[config.mk]
export PLATFORM = asap7
export DESIGN_NAME = fetch_pc_unit
export DESIGN_NICKNAME = d
export VERILOG_FILES = /design/src/rtl/mips_pkg.sv /design/src/rtl/next_pc_sel.sv /design/src/rtl/fetch_pc_unit.sv
export SDC_FILE = /design/constraint.sdc
export NUM_CORES = 1
export LEC_CHECK = 0
export ABC_AREA = 1
export BUFFER_PORTS_ARGS = -buffer_cell BUFx2_ASAP7_75t_R
export CAP_MARGIN = 25
export CORE_UTILIZATION = 51
export CORNER = TC
export DETAILED_ROUTE_END_ITERATION = 8
export PLACE_DENSITY = 0.85
export SYNTH_ARGS = -nofsm -noshare
export SYNTH_HDL_FRONTEND = slang
export SYNTH_HIERARCHICAL = 1
export SYNTH_MINIMUM_KEEP_SIZE = 0
export SYNTH_SLANG_ARGS = --single-unit
[constraint.sdc]
# times in ps, capacitances in fF
create_clock -name clk -period 552 [get_ports clk]
set_input_delay 55.2 -clock clk [delete_from_list [all_inputs] [get_ports clk]]
set_output_delay 55.2 -clock clk [all_outputs]
set_load 3 [all_outputs]
[src/rtl/mips_pkg.sv]
// mips_pkg: definitions shared by the fetch stage and the decoder.
//   - fetch FSM state encoding (BOOT/RUN/HALT)
//   - instruction width and the NOP encoding used for bubbles
//   - redirect-source select encoding
//   - opcode/funct constants reused by the decoder
//   - branch target helper
package mips_pkg;

  localparam int INSTR_W = 32;
  localparam logic [INSTR_W-1:0] NOP = 32'h0000_0000;

  typedef enum logic [1:0] {
    ST_BOOT = 2'd0,
    ST_RUN  = 2'd1,
    ST_HALT = 2'd2
  } fetch_state_e;

  typedef enum logic [1:0] {
    SEL_SEQ  = 2'd0,
    SEL_BR   = 2'd1,
    SEL_JUMP = 2'd2,
    SEL_JR   = 2'd3
  } redir_sel_e;

  localparam logic [5:0] OP_SPECIAL = 6'h00;
  localparam logic [5:0] OP_J       = 6'h02;
  localparam logic [5:0] OP_JAL     = 6'h03;
  localparam logic [5:0] OP_BEQ     = 6'h04;
  localparam logic [5:0] OP_BNE     = 6'h05;
  localparam logic [5:0] FUNCT_JR   = 6'h08;

  // Branch target: PC+4 plus the sign-extended word offset, wrapping mod 2^32.
  function automatic logic [31:0] branch_target(input logic [31:0] pc4,
                                                 input logic [15:0] offset);
    return pc4 + {{14{offset[15]}}, offset, 2'b00};
  endfunction

endpackage

[src/rtl/next_pc_sel.sv]
// next_pc_sel: combinational next-PC selection for the fetch stage.
// Picks the candidate PC (jr > jump > branch > sequential) and flags it as
// faulty when it is misaligned or beyond the end of instruction memory.
// Ports:
//   pc_i          current PC
//   br_taken_i, br_pc4_i, br_offset_i   conditional branch redirect
//   jump_en_i, jump_index_i             J/JAL redirect
//   jr_en_i, jr_target_i                JR redirect
//   redirect_o    any redirect source is active
//   target_o      selected next PC (sequential PC+4 when no redirect)
//   seq_pc4_o     PC+4 of the current PC
//   fault_o       target_o is not a legal fetch address
module next_pc_sel
  import mips_pkg::*;
#(
  parameter int IMEM_DEPTH = 1024
) (
  input  logic [31:0] pc_i,
  input  logic        br_taken_i,
  input  logic [31:0] br_pc4_i,
  input  logic [15:0] br_offset_i,
  input  logic        jump_en_i,
  input  logic [25:0] jump_index_i,
  input  logic        jr_en_i,
  input  logic [31:0] jr_target_i,
  output logic        redirect_o,
  output logic [31:0] target_o,
  output logic [31:0] seq_pc4_o,
  output logic        fault_o
);

  localparam logic [31:0] DEPTH_W = 32'(IMEM_DEPTH);

  redir_sel_e sel_s;

  // Source priority and target mux.
  always_comb begin
    sel_s      = SEL_SEQ;
    seq_pc4_o  = pc_i + 32'd4;
    target_o   = seq_pc4_o;
    if (jr_en_i) begin
      sel_s = SEL_JR;
    end else if (jump_en_i) begin
      sel_s = SEL_JUMP;
    end else if (br_taken_i) begin
      sel_s = SEL_BR;
    end else begin
      sel_s = SEL_SEQ;
    end
    case (sel_s)
      SEL_JR:   target_o = jr_target_i;
      SEL_JUMP: target_o = {br_pc4_i[31:28], jump_index_i, 2'b00};
      SEL_BR:   target_o = branch_target(br_pc4_i, br_offset_i);
      SEL_SEQ:  target_o = seq_pc4_o;
      default:  target_o = seq_pc4_o;
    endcase
    redirect_o = (sel_s != SEL_SEQ);
  end

  // Legal fetch address: word aligned and word index inside the memory.
  always_comb begin
    fault_o = (target_o[1:0] != 2'b00) || ({2'b00, target_o[31:2]} >= DEPTH_W);
  end

endmodule

[src/rtl/fetch_pc_unit.sv]
// fetch_pc_unit: instruction-fetch stage. Owns the PC, drives the
// instruction-memory word address and captures fetched words into IF/ID.
// Optional build macro: BRANCH_DELAY_SLOT_EN -- when defined, the word in
// flight during a redirect is kept as a delay-slot instruction instead of
// being flushed, and redirects wait until stall is low.
// Ports:
//   clk, reset                 clock, synchronous active-high reset
//   stall, halt_req            pipeline hold / stop request
//   br_*, jump_*, jr_*         redirect requests from downstream
//   imem_addr, imem_instr      instruction memory address / returned word
//   if_id_valid/pc4/instr      IF/ID pipeline register
//   halted, pc_fault           HALT state and fault cause
//   fetch_count                instructions captured into IF/ID
module fetch_pc_unit
  import mips_pkg::*;
#(
  parameter logic [31:0] RESET_PC   = 32'h0000_0000,
  parameter int          IMEM_DEPTH = 1024
) (
  input  logic                clk,
  input  logic                reset,
  input  logic                stall,
  input  logic                halt_req,
  input  logic                br_taken,
  input  logic [31:0]         br_pc4,
  input  logic [15:0]         br_offset,
  input  logic                jump_en,
  input  logic [25:0]         jump_index,
  input  logic                jr_en,
  input  logic [31:0]         jr_target,
  output logic [31:0]         imem_addr,
  input  logic [INSTR_W-1:0]  imem_instr,
  output logic                if_id_valid,
  output logic [31:0]         if_id_pc4,
  output logic [INSTR_W-1:0]  if_id_instr,
  output logic                halted,
  output logic                pc_fault,
  output logic [31:0]         fetch_count
);

`ifdef BRANCH_DELAY_SLOT_EN
  localparam bit DELAY_SLOT = 1'b1;
`else
  localparam bit DELAY_SLOT = 1'b0;
`endif

  fetch_state_e        state_q, state_d;
  logic [31:0]         pc_q, pc_d;
  logic                valid_q, valid_d;
  logic [31:0]         pc4_q, pc4_d;
  logic [INSTR_W-1:0]  instr_q, instr_d;
  logic                fault_q, fault_d;
  logic [31:0]         count_q, count_d;

  logic                redirect_s;
  logic [31:0]         target_s;
  logic [31:0]         seq_pc4_s;
  logic                tgt_fault_s;
  logic                advance_s;

  next_pc_sel #(.IMEM_DEPTH(IMEM_DEPTH)) u_next_pc_sel (
    .pc_i         (pc_q),
    .br_taken_i   (br_taken),
    .br_pc4_i     (br_pc4),
    .br_offset_i  (br_offset),
    .jump_en_i    (jump_en),
    .jump_index_i (jump_index),
    .jr_en_i      (jr_en),
    .jr_target_i  (jr_target),
    .redirect_o   (redirect_s),
    .target_o     (target_s),
    .seq_pc4_o    (seq_pc4_s),
    .fault_o      (tgt_fault_s)
  );

  // Fetch FSM next state, PC, IF/ID and counter.
  always_comb begin
    state_d   = state_q;
    pc_d      = pc_q;
    valid_d   = valid_q;
    pc4_d     = pc4_q;
    instr_d   = instr_q;
    fault_d   = fault_q;
    count_d   = count_q;
    // Without delay slots a redirect squashes the stall; with them the
    // redirect is held upstream until the stall clears.
    advance_s = DELAY_SLOT ? !stall : (redirect_s || !stall);
    case (state_q)
      ST_BOOT: begin
        state_d = ST_RUN;
      end
      ST_RUN: begin
        if (halt_req) begin
          state_d = ST_HALT;
          valid_d = 1'b0;
          pc4_d   = 32'h0000_0000;
          instr_d = NOP;
        end else if (!advance_s) begin
          state_d = ST_RUN;
        end else if (tgt_fault_s) begin
          state_d = ST_HALT;
          fault_d = 1'b1;
          valid_d = 1'b0;
          pc4_d   = 32'h0000_0000;
          instr_d = NOP;
        end else begin
          pc_d = target_s;
          if (redirect_s && !DELAY_SLOT) begin
            valid_d = 1'b0;
            pc4_d   = 32'h0000_0000;
            instr_d = NOP;
          end else begin
            valid_d = 1'b1;
            pc4_d   = seq_pc4_s;
            instr_d = imem_instr;
            count_d = count_q + 32'd1;
          end
        end
      end
      ST_HALT: begin
        state_d = ST_HALT;
      end
      default: begin
        state_d = ST_HALT;
        valid_d = 1'b0;
        pc4_d   = 32'h0000_0000;
        instr_d = NOP;
      end
    endcase
  end

  // State registers with synchronous reset.
  always_ff @(posedge clk) begin
    if (reset) begin
      state_q <= ST_BOOT;
      pc_q    <= RESET_PC;
      valid_q <= 1'b0;
      pc4_q   <= 32'h0000_0000;
      instr_q <= NOP;
      fault_q <= 1'b0;
      count_q <= 32'h0000_0000;
    end else begin
      state_q <= state_d;
      pc_q    <= pc_d;
      valid_q <= valid_d;
      pc4_q   <= pc4_d;
      instr_q <= instr_d;
      fault_q <= fault_d;
      count_q <= count_d;
    end
  end

  assign imem_addr   = pc_q;
  assign if_id_valid = valid_q;
  assign if_id_pc4   = pc4_q;
  assign if_id_instr = instr_q;
  assign halted      = (state_q == ST_HALT);
  assign pc_fault    = fault_q;
  assign fetch_count = count_q;

endmodule

==> Word level (Yosys, flattened, before mapping) <==
Index checks and enable logic that the tools add are counted.
{ "totals": {"reg_bits": 132, "output_inout_bits": 131, "elab_cells": 57} }
{ "op_classes": {"addsub": 3, "n_lt_le_gt_ge": 1, "n_eq_ne": 7, "mux": 23, "n_bitwise": 4, "n_reduce_logical": 12} }
{ "op_table": {"columns": ["op", "n"], "rows": [
  ["2-to-1 mux 32 bit", 8],
  ["one-hot mux 32 bit (2 select lines)", 2],
  ["one-hot mux 32 bit (4 select lines)", 1],
  ["adder 32 x 1 -> 32 bit, second input constant", 1],
  ["adder 32 x 3 -> 32 bit, second input constant", 1],
  ["adder 32 bit", 1],
  [">= comparator 30 x 11 -> 1 bit, second input constant", 1],
  ["2-to-1 mux 2 bit", 5],
  ["AND reduction 4 bit", 2],
  ["== test 2 bit, second input constant", 3],
  ["2-to-1 mux 1 bit", 5],
  ["AND reduction 5 bit", 1],
  ["== test 2 x 1 -> 1 bit, second input constant", 2],
  ["zero test 2 bit", 2],
  ["!= test 4 bit, second input constant", 1],
  ["inverter 1 bit", 4],
  ["one-hot mux 2 bit (2 select lines)", 1],
  ["nonzero test 2 bit", 2],
  ["!= test 3 bit, second input constant", 1],
  ["logical OR 1 bit", 2],
  ["one-hot mux 1 bit (2 select lines)", 1],
  ["AND reduction 2 bit", 1],
  ["OR reduction 2 bit", 1],
  ["zero test 1 bit", 1]
]} }

==> Longest topological paths before layout <==
Gate-level depths: netlist of run 1.
{ "depth": {"depth_word": 11, "mapped_depth": 25, "ltp_nobuf": 24} }

==> Hierarchy <==
The synthesis of run 1 kept the hierarchy.
{ "by_module_without_submodules": {"columns": ["mod", "n_inst", "cells_per_inst", "area_per_inst_um2", "seq_area_each_um2"], "rows": [
  ["fetch_pc_unit", 1, 743, 94.245, 38.491],
  ["next_pc_sel", 1, 689, 69.547, 0.000]
]} }

==> Least setup slack after synthesis of run 1 <==
OpenSTA, ideal clock, no wires.
{ "synth_path": {"kind": "reg2reg", "from": "register pc_q[2] (netlist: imem_addr[2])", "to": "register count_q[30] (netlist: fetch_count[30])", "arrival_ps": 525.2, "required_ps": 531.6, "slack_ps": 6.4, "stages_incl_launch_ff": 22, "n_path_buf": 0, "synth_period_minus_slack_ps": 545.6, "cell_sequence": "DFFHQNx1 > INVx1 > NAND2x2 > NOR2x2 > NAND3x2 > NOR2x1 > NAND3x1 > NOR2x1 > NAND3x1 > OAI21x1 > OAI21x1 > NOR2x1 > NAND3x1 > NOR2x1 > NAND2x2 > NOR2x2 > NAND2x2 > NOR2x2 > NAND2x2 > NOR3x1 > AND2x2 > NOR2x2"} }
{ "synth_via": {"elab_chain_len": 6} }
{ "synth_rtl": {"columns": ["element", "line", "source"], "rows": [
  ["start, declared", "fetch_pc_unit.sv:48", "logic [31:0] pc_q, pc_d;"],
  ["start signal, assigned", "fetch_pc_unit.sv:144", "pc_q <= pc_d;"],
  ["adder 32 x 3 -> 32 bit", "next_pc_sel.sv:39", "seq_pc4_o = pc_i + 32'd4;"],
  ["one-hot mux 32 bit (4 select lines)", "next_pc_sel.sv:50", "case (sel_s)"],
  [">= comparator 30 x 11 -> 1 bit", "next_pc_sel.sv:62", "fault_o = (target_o[1:0] != 2'b00) || ({2'b00, target_o[31:2]} >= DEPTH_W);"],
  ["logical OR 1 bit", "next_pc_sel.sv:62", null],
  ["net tgt_fault_s", "fetch_pc_unit.sv:58", "logic tgt_fault_s;"],
  ["inverter 1 bit (no source line)", null, null],
  ["AND reduction 5 bit (no source line)", null, null],
  ["end signal, assigned", "fetch_pc_unit.sv:149", "count_q <= count_d;"],
  ["end, declared", "fetch_pc_unit.sv:53", "logic [31:0] count_q, count_d;"]
]} }
The timed path passes the listed nets, and every way through them passes these cells.
A chain may end at the register's enable or synchronous reset.

==> Worst setup path after layout of run 1 <==
{ "layout_path": {"from": "register pc_q[4] (netlist: imem_addr[4])", "to": "register count_q[5] (netlist: fetch_count[5])"} }
The elaborated chain is that of the path after synthesis.

==> metrics.md, run 1 <==
| Metric | Value |
|---|---|
| Status | `complete, no violations` |
| Vias | `13,592` |
| Io pins | `276` |
| RSZ-0062 raised after global routing | `true` |
| Pwr Density | `3750 nW/µm²` |
| RR Startpoint | `imem_addr[4]` |
| Mean Syn Cell Area | `0.114 µm²` |
| WHS | `5.32 ps` |
| Setup TNS | `0 ps` |
| Sw Ratio | `0.318` |
| Worst IR Drop VDD | `1.81 mV` |
| Number of max-cap violations | `0` |
| Pin count of the biggest net entering global routing | `41` |
| Layout cell share with drive strength beyond 1 | `0.387` |
| Core ar. | `319 µm²` |
| Total gr overflow | `0` |
| Max Fclk | `1860 MHz` |
| Worst-Margin Slew | `170 ps` |
| Clk_skew | `8.18 ps` |
| Mapped Nets | `1,578` |
| Synth Warn # | `33` |
| Drt pass-1 iters | `4` |
| CTS tree | `built` |
| Vias in the first global route | `12,604` |
| Leakage power | `191 nW` |
| Share of the synthesized area in the top cell type | `0.235` |
| Critical path arrival | `610 ps` |
| Clock Latency Late Sink | `88 ps` |
| Critical Path RT | `623 ps` |
| Worst hold start | `imem_instr[30]` |
| Hold Path Class | `input pin to flip-flop` |
| Yosys cell types | `44` |
| Main area contributors after synthesis | `DFFHQNx1 (24%), NOR2x1 (11%), NAND2x1 (7.1%), INVx1 (6.6%), AOI21x1 (6.4%)` |
| Period utilization | `0.976` |
| Slew headroom | `0.469` |
| Startpoint types | `flip-flop` |
| DRC viols | `0` |
| Yosys reg bits | `132` |
| FF-to-FF path depth | `22` |
| Initial DRC Count | `216` |
| Reg power frac | `0.372` |
| Routed Wire Length | `4.08 mm` |
| Final Util | `0.642` |
| Mapped Area | `164 µm²` |
| CTS Buf Count | `17` |
| Gr usage total | `0.123` |
| Reg2reg setup slack | `13 ps` |
| Cell Int Power | `0.000523 W` |
| Port Buf Inserts | `275` |
| Clock slew at reported path FFs | `16 ps` |
| Comb pwr share | `0.242` |
| Clk buf depth | `2` |
| Area post-placement | `193 µm²` |
| Initial core utilization | `0.514` |
| Synth Instances | `1,432` |
| DR vias/cell | `6.90` |
| Total die area | `397 µm²` |
| Area grow syn2layout | `24.8%` |
| Ant. Diodes | `0` |
| Clock Tree Root | `BUFx4` |
| Final ANT Viol Nets | `0` |
| First-pass GRT wire length | `6.21 mm` |
| Clk pwr share | `0.386` |
| Hold path endpoint | `if_id_instr[30]` |
| Yosys top cell by area | `DFFHQNx1` |
| Reg2reg end | `fetch_count[5]` |
| # setup viols final | `0` |
| Crit end category | `flip-flop` |
| Period minus WS final | `539 ps` |
| Wl on M2 | `1.42 mm` |
| Routability Congestion | `0.581` |
| M3 WL | `2.05 mm` |
| Routed WL per cell | `2.07 µm` |
| Die Wd | `19.9 µm` |
| Row count | `66` |
| M4 wire length | `466 µm` |
| Sequential-to-total area share from yosys stat | `0.235` |
| Final Instance Area | `204 µm²` |
| TritonCTS Sinks | `132` |
| Final #Nets | `1,971` |
| CP Class | `flip-flop to flip-flop` |
| CP max FO | `6` |
| Chip height | `19.9 µm` |
| Worst Hold Depth | `4` |
| P_sw | `0.000244 W` |
| Final hold vios | `0` |
| HPWL Detailed | `3.40 mm` |
| # H-tree levels | `4` |
| Final count of pins violating max slew | `0` |
==> worst max-delay path: stages (launching register included) <==
cell and delay (ps):
DFFHQNx1 51, INVx1 14, NAND2x1 18, NOR2x2 21, NAND3x2 39, BUFx3 29, NOR3x1 13, NAND3x1 26
INVx1 17, AOI21x1 18, OAI21x1 16, NAND3x1 22, AOI21x1 14, NAND2x1 15, NOR2x1 17, NAND2x2 20
NOR2x2 16, NAND2x2 20, NOR2x2 23, NAND2x2 32, BUFx6f 29, OR3x1 17, AND3x1 24
==> synthesized netlist by cell type (all sizes together) <==
| library cell | n |
|---|---|
| AND2 | 53 |
| AND3 | 35 |
| AND4 | 2 |
| AO21 | 38 |
| AO22 | 7 |
| AO221 | 11 |
| AO32 | 4 |
| AOI21 | 90 |
| AOI211 | 1 |
| AOI22 | 63 |
| BUF | 61 |
| DFFHQN | 132 |
| FA | 1 |
| INV | 256 |
| NAND2 | 148 |
| NAND3 | 22 |
| NOR2 | 214 |
| NOR3 | 30 |
| OA21 | 24 |
| OA211 | 32 |
| OA22 | 5 |
| OAI21 | 90 |
| OR2 | 19 |
| OR3 | 35 |
| XNOR2 | 20 |
| XOR2 | 39 |
==> sequential cells by signal (all words and copies together), names as in the netlist <==
register     count
fetch_count     32
if_id_instr     32
if_id_pc4       32
if_id_valid      1
imem_addr       32
pc_fault         1
state_q          2
==> power groups by stage <==
stage,registers [W],clock network (W),logic (W)
detailed placement,0.000295,0,0.000181
global placement,0.000295,0,0.000179
finish,0.000285,0.000296,0.000186
global route,0.000285,0.000307,0.000194
CTS,0.000285,0.000298,0.000185
floorplan,0.000295,0,0.000130
==> worst max path at each step <==
stage	startpoint	to	depth (start not counted)
finish	imem_addr[4]	fetch_count[5]	22
global route	imem_addr[4]	fetch_count[5]	22
CTS	imem_addr[2]	fetch_count[5]	22
detailed placement	br_offset[15]	fetch_count[5]	24
global placement	br_offset[0]	fetch_count[5]	25
floorplan	imem_addr[2]	fetch_count[30]	21
==> per-stage QoR <==
step | std cells | setup WS [ps] | power (W)
2_1_floorplan | 1432 | 6.40 | 0.000425
3_3_place_gp | 1890 | -17.8 | 0.000474
5_1_grt | 1970 | -7.64 | 0.000785
6_report | 1970 | 13.0 | 0.000767
4_1_cts | 1953 | 1.09 | 0.000768
3_5_place_dp | 1890 | -25.4 | 0.000476
==> what timing repair did <==
item	4_1_cts	5_1_grt
setup buffers	0	17
hold buffers	31	1
resized for setup	0	23
setup endpoints to repair	0	83
hold endpoints to repair	31	1
==> logic make-up after synthesis <==
family	synth area share
xor gates and xnor gates	0.0579
adders and majority gates	0.00125
and+or+nand+nor	0.336
buffers and inverters	0.104
AOI/OAI and AO/OA	0.266
DFF	0.235
==> final cells by class <==
type / count / area [µm²]
well taps: 132 / 3.85
flip-flops and latches: 132 / 38.5
clock buffers: 18 / 3.81
clock inverters: 14 / 2.27
repair buffers: 434 / 35.1
multi-input cells: 984 / 109
fillers: 1632 / 114
inverters: 256 / 11.5
==> per-layer routing <==
| metal | share of wire | global-route usage |
|---|---|---|
| M4 | 0.11 | 0.0351 |
| M3 | 0.50 | 0.265 |
| M6 | 0 | 0 |
| M5 | 0.035 | 0.0271 |
| M7 | 0 | 0 |
| M2 | 0.35 | 0.264 |
==> cells in the final DEF, fill, tap and decap left out, drive strengths merged, types with 38 or more instances in the layout <==
cell type  Yosys  routed
INV          256     266
AO21          38      38
OAI21         90      90
NOR2         214     214
NAND2        148     149
BUF           61     452
DFFHQN       132     132
XOR2          39      39
AOI22         63      63
AOI21         90      90
AND2          53      53
Power figures use the tool's default switching activity.
==> inputs of run 2 (changes only) <==
CORE_UTILIZATION = 52   (was 51)
CTS_BUF_LIST = BUFx8_ASAP7_75t_R   (was default)
PLACE_DENSITY = 0.87   (was 0.85)
==> run 2 against run 1 <==
Non-clock buffer count decreased by 38. Sequential power about the same. Fmax decreased by 0.80%. Power decreased by 8.3%. Wire length decreased by 3.1%. Setup slack got worse by 4.3 ps. Clock power decreased by 20%. Register-to-register slack got worse by 4 ps. Combinational power decreased by 2%. Critical endpoint is now if_id_instr[0]. Global-route usage decreased by 0.092 points.
==> metrics.md, run 2 (synthesis results as in run 1) <==
| Metric | Value |
|---|---|
| Status | `complete, no violations` |
| DR vias/cell | `6.88 (-0.26%)` |
| Delay-heaviest family, CP | `simple AND/OR/NAND/NOR gates` |
| Leakage power | `184 nW (-3.9%)` |
| # setup viols final | `0 (unchanged)` |
| Gr usage total | `0.122 (-0.000920)` |
| Buffers & Inverters on Critical Path | `6 (+2)` |
| Routed WL per cell | `2.05 µm (-1.1%)` |
| Worst IR Drop VDD | `1.68 mV (-7.4%)` |
| Hold Path Class | `input pin to flip-flop` |
| HPWL Detailed | `3.37 mm (-0.71%)` |
| Post-CTS Hold Buffers | `0 (-100%)` |
| # H-tree levels | `4 (unchanged)` |
| Clk_skew | `5.02 ps (-3.16 ps)` |
| Critical path arrival | `595 ps (-15 ps)` |
| Max stage delay on crit path | `50 ps (about the same)` |
| Fill count | `1,545 (-5.3%)` |
| Vias in the first global route | `12,567 (-0.29%)` |
| Final Util | `0.640 (-0.00171)` |
| Drt pass-1 iters | `4 (unchanged)` |
| Worst-Margin Slew | `151 ps (-19.1 ps)` |
| First-pass GRT wire length | `6.11 mm (-1.6%)` |
| Clock slew at reported path FFs | `17 ps (about the same)` |
| Period minus WS final | `543 ps (+4.35 ps)` |
| Port Buf Inserts | `275 (unchanged)` |
| Final count of pins violating max slew | `0 (unchanged)` |
| Number of max-cap violations | `0 (unchanged)` |
| Setup WS pre-CTS | `-20.9 ps (+4.51 ps)` |
| Layout cell share with drive strength beyond 1 | `0.373 (-0.0146)` |
| Total die area | `390 µm² (-1.7%)` |
| Vias | `13,281 (-2.3%)` |
| Ant. Diodes | `0 (unchanged)` |
| Die Wd | `19.7 µm (-0.87%)` |
| Final hold vios | `0 (unchanged)` |
| Clk buf depth | `2 (unchanged)` |
| Pin count of the biggest net entering global routing | `37 (-9.8%)` |
| RSZ-0062 raised after global routing | `true` |
| Clock Tree Root | `BUFx8` |
| Initial core utilization | `0.527 (+0.0127)` |
| Startpoint types | `flip-flop` |
| Io pins | `276 (unchanged)` |
| Total gr overflow | `0 (unchanged)` |
| Period utilization | `0.984 (+0.00788)` |
| Most frequent cells in the layout | `BUFx2 (274), INVx1 (246), NOR2x1 (197)` |
| Core ar. | `311 µm² (-2.4%)` |
| Chip height | `19.7 µm (-0.87%)` |
| Final #Nets | `1,933 (-1.9%)` |
| CP Class | `flip-flop to flip-flop` |
| DRC viols | `0 (unchanged)` |
| Initial DRC Count | `195 (-9.7%)` |
| CTS tree | `built` |
| CP max FO | `16 (+10)` |
| Area post-placement | `193 µm² (-0.30%)` |
| Clock Latency Late Sink | `64 ps (-24 ps)` |
| Pwr Density | `3540 nW/µm² (-5.8%)` |
| Crit end category | `flip-flop` |
| Final setup margin | `8.67 ps (-4.35 ps)` |
| Crit path max-delay cell type | `DFFHQNx1` |
| Max Fclk | `1840 MHz (-0.80%)` |
| Slew headroom | `0.529 (+0.0598)` |
| CTS Buf Count | `17 (unchanged)` |
| Area grow syn2layout | `21.5%` |
| Critical Path RT | `604 ps (-19 ps)` |
| Routed Wire Length | `3.96 mm (-3.1%)` |
| Row count | `65 (-1.5%)` |
| Final Instance Area | `199 µm² (-2.7%)` |
| Final ANT Viol Nets | `0 (unchanged)` |
| Crit-path cells | `INVx1 -> NAND2x1 -> NOR2x2 -> NAND3x2 -> BUFx4f -> NOR3x1 -> NAND3x1 -> INVx1 -> AOI21x1 -> OAI21x1 -> NAND3x1 -> AOI21x1 -> NAND2x1 -> NOR2x1 -> NAND2x2 -> NOR2x2 -> NAND2x2 -> BUFx6f -> NOR3x2 -> BUFx4f -> BUFx6f -> AOI22x1 -> NOR2x1` |
| Most common cell after layout, fill and taps aside | `BUFx2` |
| Routability Congestion | `0.582 (+0.12%)` |
| TritonCTS Sinks | `132 (unchanged)` |
-- run 2: changes by cell type in the layout (fill, tap and decap cells not counted), moves of 3 or more --
cell	previous run	this run
BUFx8	0	18
INVx2	8	11
BUFx2	306	274
CKINVDCx6p67	3	0
BUFx3	106	102
BUFx10	16	0
INVx4	1	5
-- run 2: per-stage QoR --
step	instances	total power, W	hold slack, ps	setup TNS [ps]
floorplan	1432	0.000425	59.5	0
global placement	1884	0.000474	65.1	-336
detailed placement	1884	0.000477	65.5	-899
CTS	1917	0.000705	8.64	0
global route	1930	0.000722	7.63	-310
finish	1930	0.000704	11.2	0
-- run 2: what timing repair did --
item / CTS / global route
hold endpoints to repair: 0 / 0
setup buffers: 1 / 12
resized for setup: 2 / 16
gates cloned: 0 / 1
endpoints found under the setup margin: 18 / 83
pin swaps: 1 / 11
-- run 2: cell type report --
class | instances | area [µm²] | area share
Timing Repair Buffer | 396 | 31.9 | 0.160
Sequential cell | 132 | 38.5 | 0.193
Clock inverter | 14 | 1.06 | 0.00535
Inverter | 256 | 11.5 | 0.0580
Tap cell | 130 | 3.79 | 0.0191
Clock buffer | 18 | 3.15 | 0.0158
Multi-Input combinational cell | 984 | 109 | 0.548
-- run 2: metal layers --
metal  wire length (µm)  up-vias  global-route usage  part of all wire
M4                  479      166              0.0392              0.12
M1                    -     5320                   -                 -
M2                 1370     6948               0.262              0.35
M6                    0        0                   0                 0
M7                    0        -                   0                 0
M3                 1940      847               0.255              0.49
M5                  170        0              0.0342             0.043
-- run 2: worst paths after layout --
check        slack (ps)           start  cells past startpoint         endpoint
min                  11  imem_instr[23]                      3  if_id_instr[23]
max                   9    imem_addr[5]                     23   if_id_instr[0]
max reg2reg           9    imem_addr[5]                     23   if_id_instr[0]
min reg2reg          66  fetch_count[4]                      1   fetch_count[4]
-- run 2: power breakdown --
group,leakage [nW],switching (W),internal [W]
combinational,149,0.000106,0.0000762
sequential,28.9,0.000000659,0.000285
clock,5.45,0.000116,0.000120
-- run 2: worst register-to-register path, stage delays in order, from the launching register on --
cell      delay, ps
DFFHQNx1         50
INVx1            13
NAND2x1          20
NOR2x2           24
NAND3x2          35
BUFx4f           33
NOR3x1           15
NAND3x1          25
INVx1            16
AOI21x1          17
OAI21x1          16
NAND3x1          24
AOI21x1          14
NAND2x1          16
NOR2x1           16
NAND2x2          18
NOR2x2           17
NAND2x2          18
BUFx6f           22
NOR3x2           14
BUFx4f           32
BUFx6f           28
AOI22x1          33
NOR2x1           14
==> inputs of run 3 (changes only) <==
CELL_PAD_IN_SITES_DETAIL_PLACEMENT = 0   (was default)
CELL_PAD_IN_SITES_GLOBAL_PLACEMENT = 2   (was default)
CORE_UTILIZATION = 32   (was 52)
==> run 3 against run 2 <==
First-iteration DRC count is 11% lower. Combinational power up 7%. Power increased by 0.39%.
==> metrics.md, run 3 (synthesis results as in run 1) <==
| Metric | Value |
|---|---|
| Vias in the first global route | `12,486 (-0.64%)` |
| CTS Buf Count | `17 (unchanged)` |
| # setup viols final | `0 (unchanged)` |
| Clock Tree Root | `BUFx8` |
| TritonCTS Sinks | `132 (unchanged)` |
| Chip height | `24.6 µm (+25%)` |
| Setup WS pre-CTS | `-26.0 ps (-5.15 ps)` |
| Leakage power | `192 nW (+4.8%)` |
| Period minus WS final | `534 ps (-9.54 ps)` |
| Final hold vios | `0 (unchanged)` |
| Hold path endpoint | `if_id_instr[1]` |
| Worst-Margin Slew | `204 ps (+53.1 ps)` |
| Hold Path Class | `input pin to flip-flop` |
| First-pass GRT wire length | `6.64 mm (+8.8%)` |
| Pin count of the biggest net entering global routing | `40 (+8.1%)` |
| Gr usage total | `0.0869 (-0.0349)` |
| RR Startpoint | `imem_addr[3]` |
| Slew headroom | `0.363 (-0.166)` |
| Worst Hold Depth | `3 (unchanged)` |
| Clk buf depth | `2 (unchanged)` |
| Status | `complete, no violations` |
| DR vias/cell | `6.52 (-5.3%)` |
| M3 WL | `2.18 mm (+12%)` |
| Routed Wire Length | `4.39 mm (+11%)` |
| Most common cell after layout, fill and taps aside | `BUFx2` |
| Final #Nets | `1,997 (+3.3%)` |
| Period utilization | `0.967 (-0.0173)` |
| Routed WL per cell | `2.16 µm (+5.5%)` |
| Wl on M2 | `1.72 mm (+26%)` |
| Total gr overflow | `0 (unchanged)` |
| Layout cell share with drive strength beyond 1 | `0.391 (+0.0178)` |
| Ant. Diodes | `0 (unchanged)` |
| Reg2reg setup slack | `18 ps (+10 ps)` |
| CP max FO | `22 (+6)` |
| DRC viols | `0 (unchanged)` |
| FF-to-FF path depth | `22 (-4.3%)` |
| Io pins | `276 (unchanged)` |
| Crit end category | `flip-flop` |
| CP Class | `flip-flop to flip-flop` |
| CTS tree | `built` |
| Pwr Density | `3440 nW/µm² (-2.7%)` |
| Total Power | `0.000706 W (+0.39%)` |
| RSZ-0062 raised after global routing | `true` |
| Die Wd | `24.6 µm (+25%)` |
| M4 wire length | `323 µm (-33%)` |
| Clk_skew | `4.67 ps (-0.353 ps)` |
| Critical path arrival | `587 ps (-9 ps)` |
| # H-tree levels | `4 (unchanged)` |
| Post-CTS Hold Buffers | `0 (unchanged)` |
| Final ANT Viol Nets | `0 (unchanged)` |
| Final setup margin | `18.2 ps (+9.54 ps)` |
| Worst hold start | `imem_instr[1]` |
| Port Buf Inserts | `275 (unchanged)` |
| Total die area | `606 µm² (+55%)` |
| Core ar. | `506 µm² (+63%)` |
| Clock slew at reported path FFs | `16 ps (about the same)` |
| Startpoint types | `flip-flop` |
| Reg2reg end | `if_id_instr[15]` |
| Number of max-cap violations | `0 (unchanged)` |
| Routability Congestion | `0.581 (about the same)` |
| Drt pass-1 iters | `4 (unchanged)` |
| Critical Path RT | `605 ps (about the same)` |
| Initial DRC Count | `174 (-11%)` |
| Worst IR Drop VDD | `1.47 mV (-12%)` |
| Most frequent cells in the layout | `BUFx2 (274), INVx1 (251), NOR2x1 (199)` |
| Area grow syn2layout | `25.3%` |
| Row count | `83 (+28%)` |
| Clock Latency Late Sink | `65 ps (about the same)` |
| Initial core utilization | `0.324 (-0.203)` |
| Vias | `13,227 (-0.41%)` |
| Final count of pins violating max slew | `0 (unchanged)` |
| HPWL Detailed | `3.81 mm (+13%)` |
| Max Fclk | `1870 MHz (+1.8%)` |
[run 3: cell types whose count changed in the layout (fill, tap and decap cells not counted), sizes merged]
cell / delta
BUF: +64
[run 3: worst max-delay path by stage]
stage | start | end | slack [ps] | depth (start not counted)
final | imem_addr[3] | if_id_instr[15] | 18 | 22
after global routing | imem_addr[7] | fetch_count[29] | -8 | 24
after CTS | imem_addr[2] | fetch_count[8] | 3 | 23
after detailed placement | br_offset[15] | fetch_count[8] | -26 | 25
after global placement | br_offset[0] | fetch_count[15] | -21 | 26
after floorplan | imem_addr[2] | fetch_count[30] | 6 | 21
[run 3: per-layer routing]
metal  vias to the layer above  part of all wire  GRT usage
M4                         163             0.074     0.0240
M2                        7017              0.39      0.188
M3                         598              0.50      0.183
M1                        5449                 -          -
M7                           -                 0          0
M6                           0                 0          0
M5                           0             0.039     0.0259
[run 3: cell type report]
cell class / count / area (µm²)
flip-flops and latches: 132 / 38.5
clock buffers: 18 / 3.15
fillers: 2623 / 301
well taps: 166 / 4.84
multi-input cells: 984 / 109
repair buffers: 460 / 37.6
inverters: 256 / 11.5
clock inverters: 14 / 0.875
[run 3: critical path: stages, from the launching register on]
cell and delay (ps):
DFFHQNx1 50, INVx1 17, NAND2x2 18, NOR2x2 18
BUFx4f 26, NAND3x2 15, NOR3x1 24, NAND3x1 37
INVx1 21, AOI21x1 20, OAI21x1 16, NAND2x1 20
AOI21x1 13, NAND2x1 16, NOR2x1 16, NAND2x2 20
NOR2x2 16, NAND2x2 20, NOR3x2 23, BUFx6f 29
BUFx10 32, AOI22x1 24, NOR2x1 13
[run 3: report_power, final]
| part | internal [W] | switching (W) | leakage (nW) | total (W) |
|---|---|---|---|---|
| clock network | 0.000117 | 0.000110 | 5.12 | 0.000227 |
| registers | 0.000285 | 0.000000671 | 28.9 | 0.000286 |
| logic | 0.0000854 | 0.000108 | 158 | 0.000194 |
| total | 0.000487 | 0.000219 | 192 | 0.000706 |
[run 3: through the flow]
stage | TNS [ps] | hold slack [ps] | instance area (µm²) | utilization | std cells
floorplan | 0 | 59.5 | 164 | - | 1432
global placement | -332 | 64.3 | 200 | 0.395 | 1992
detailed placement | -582 | 64.4 | 200 | 0.395 | 1992
CTS | 0 | 6.34 | 204 | 0.403 | 2024
global route | -77.6 | 4.99 | 205 | 0.406 | 2030
finish | 0 | 10.7 | 205 | 0.406 | 2030
[run 3: timing repair]
| item | 4_1_cts | 5_1_grt |
|---|---|---|
| gates resized for setup | 0 | 10 |
| setup buffers | 0 | 5 |
| endpoints found under the setup margin | 0 | 63 |
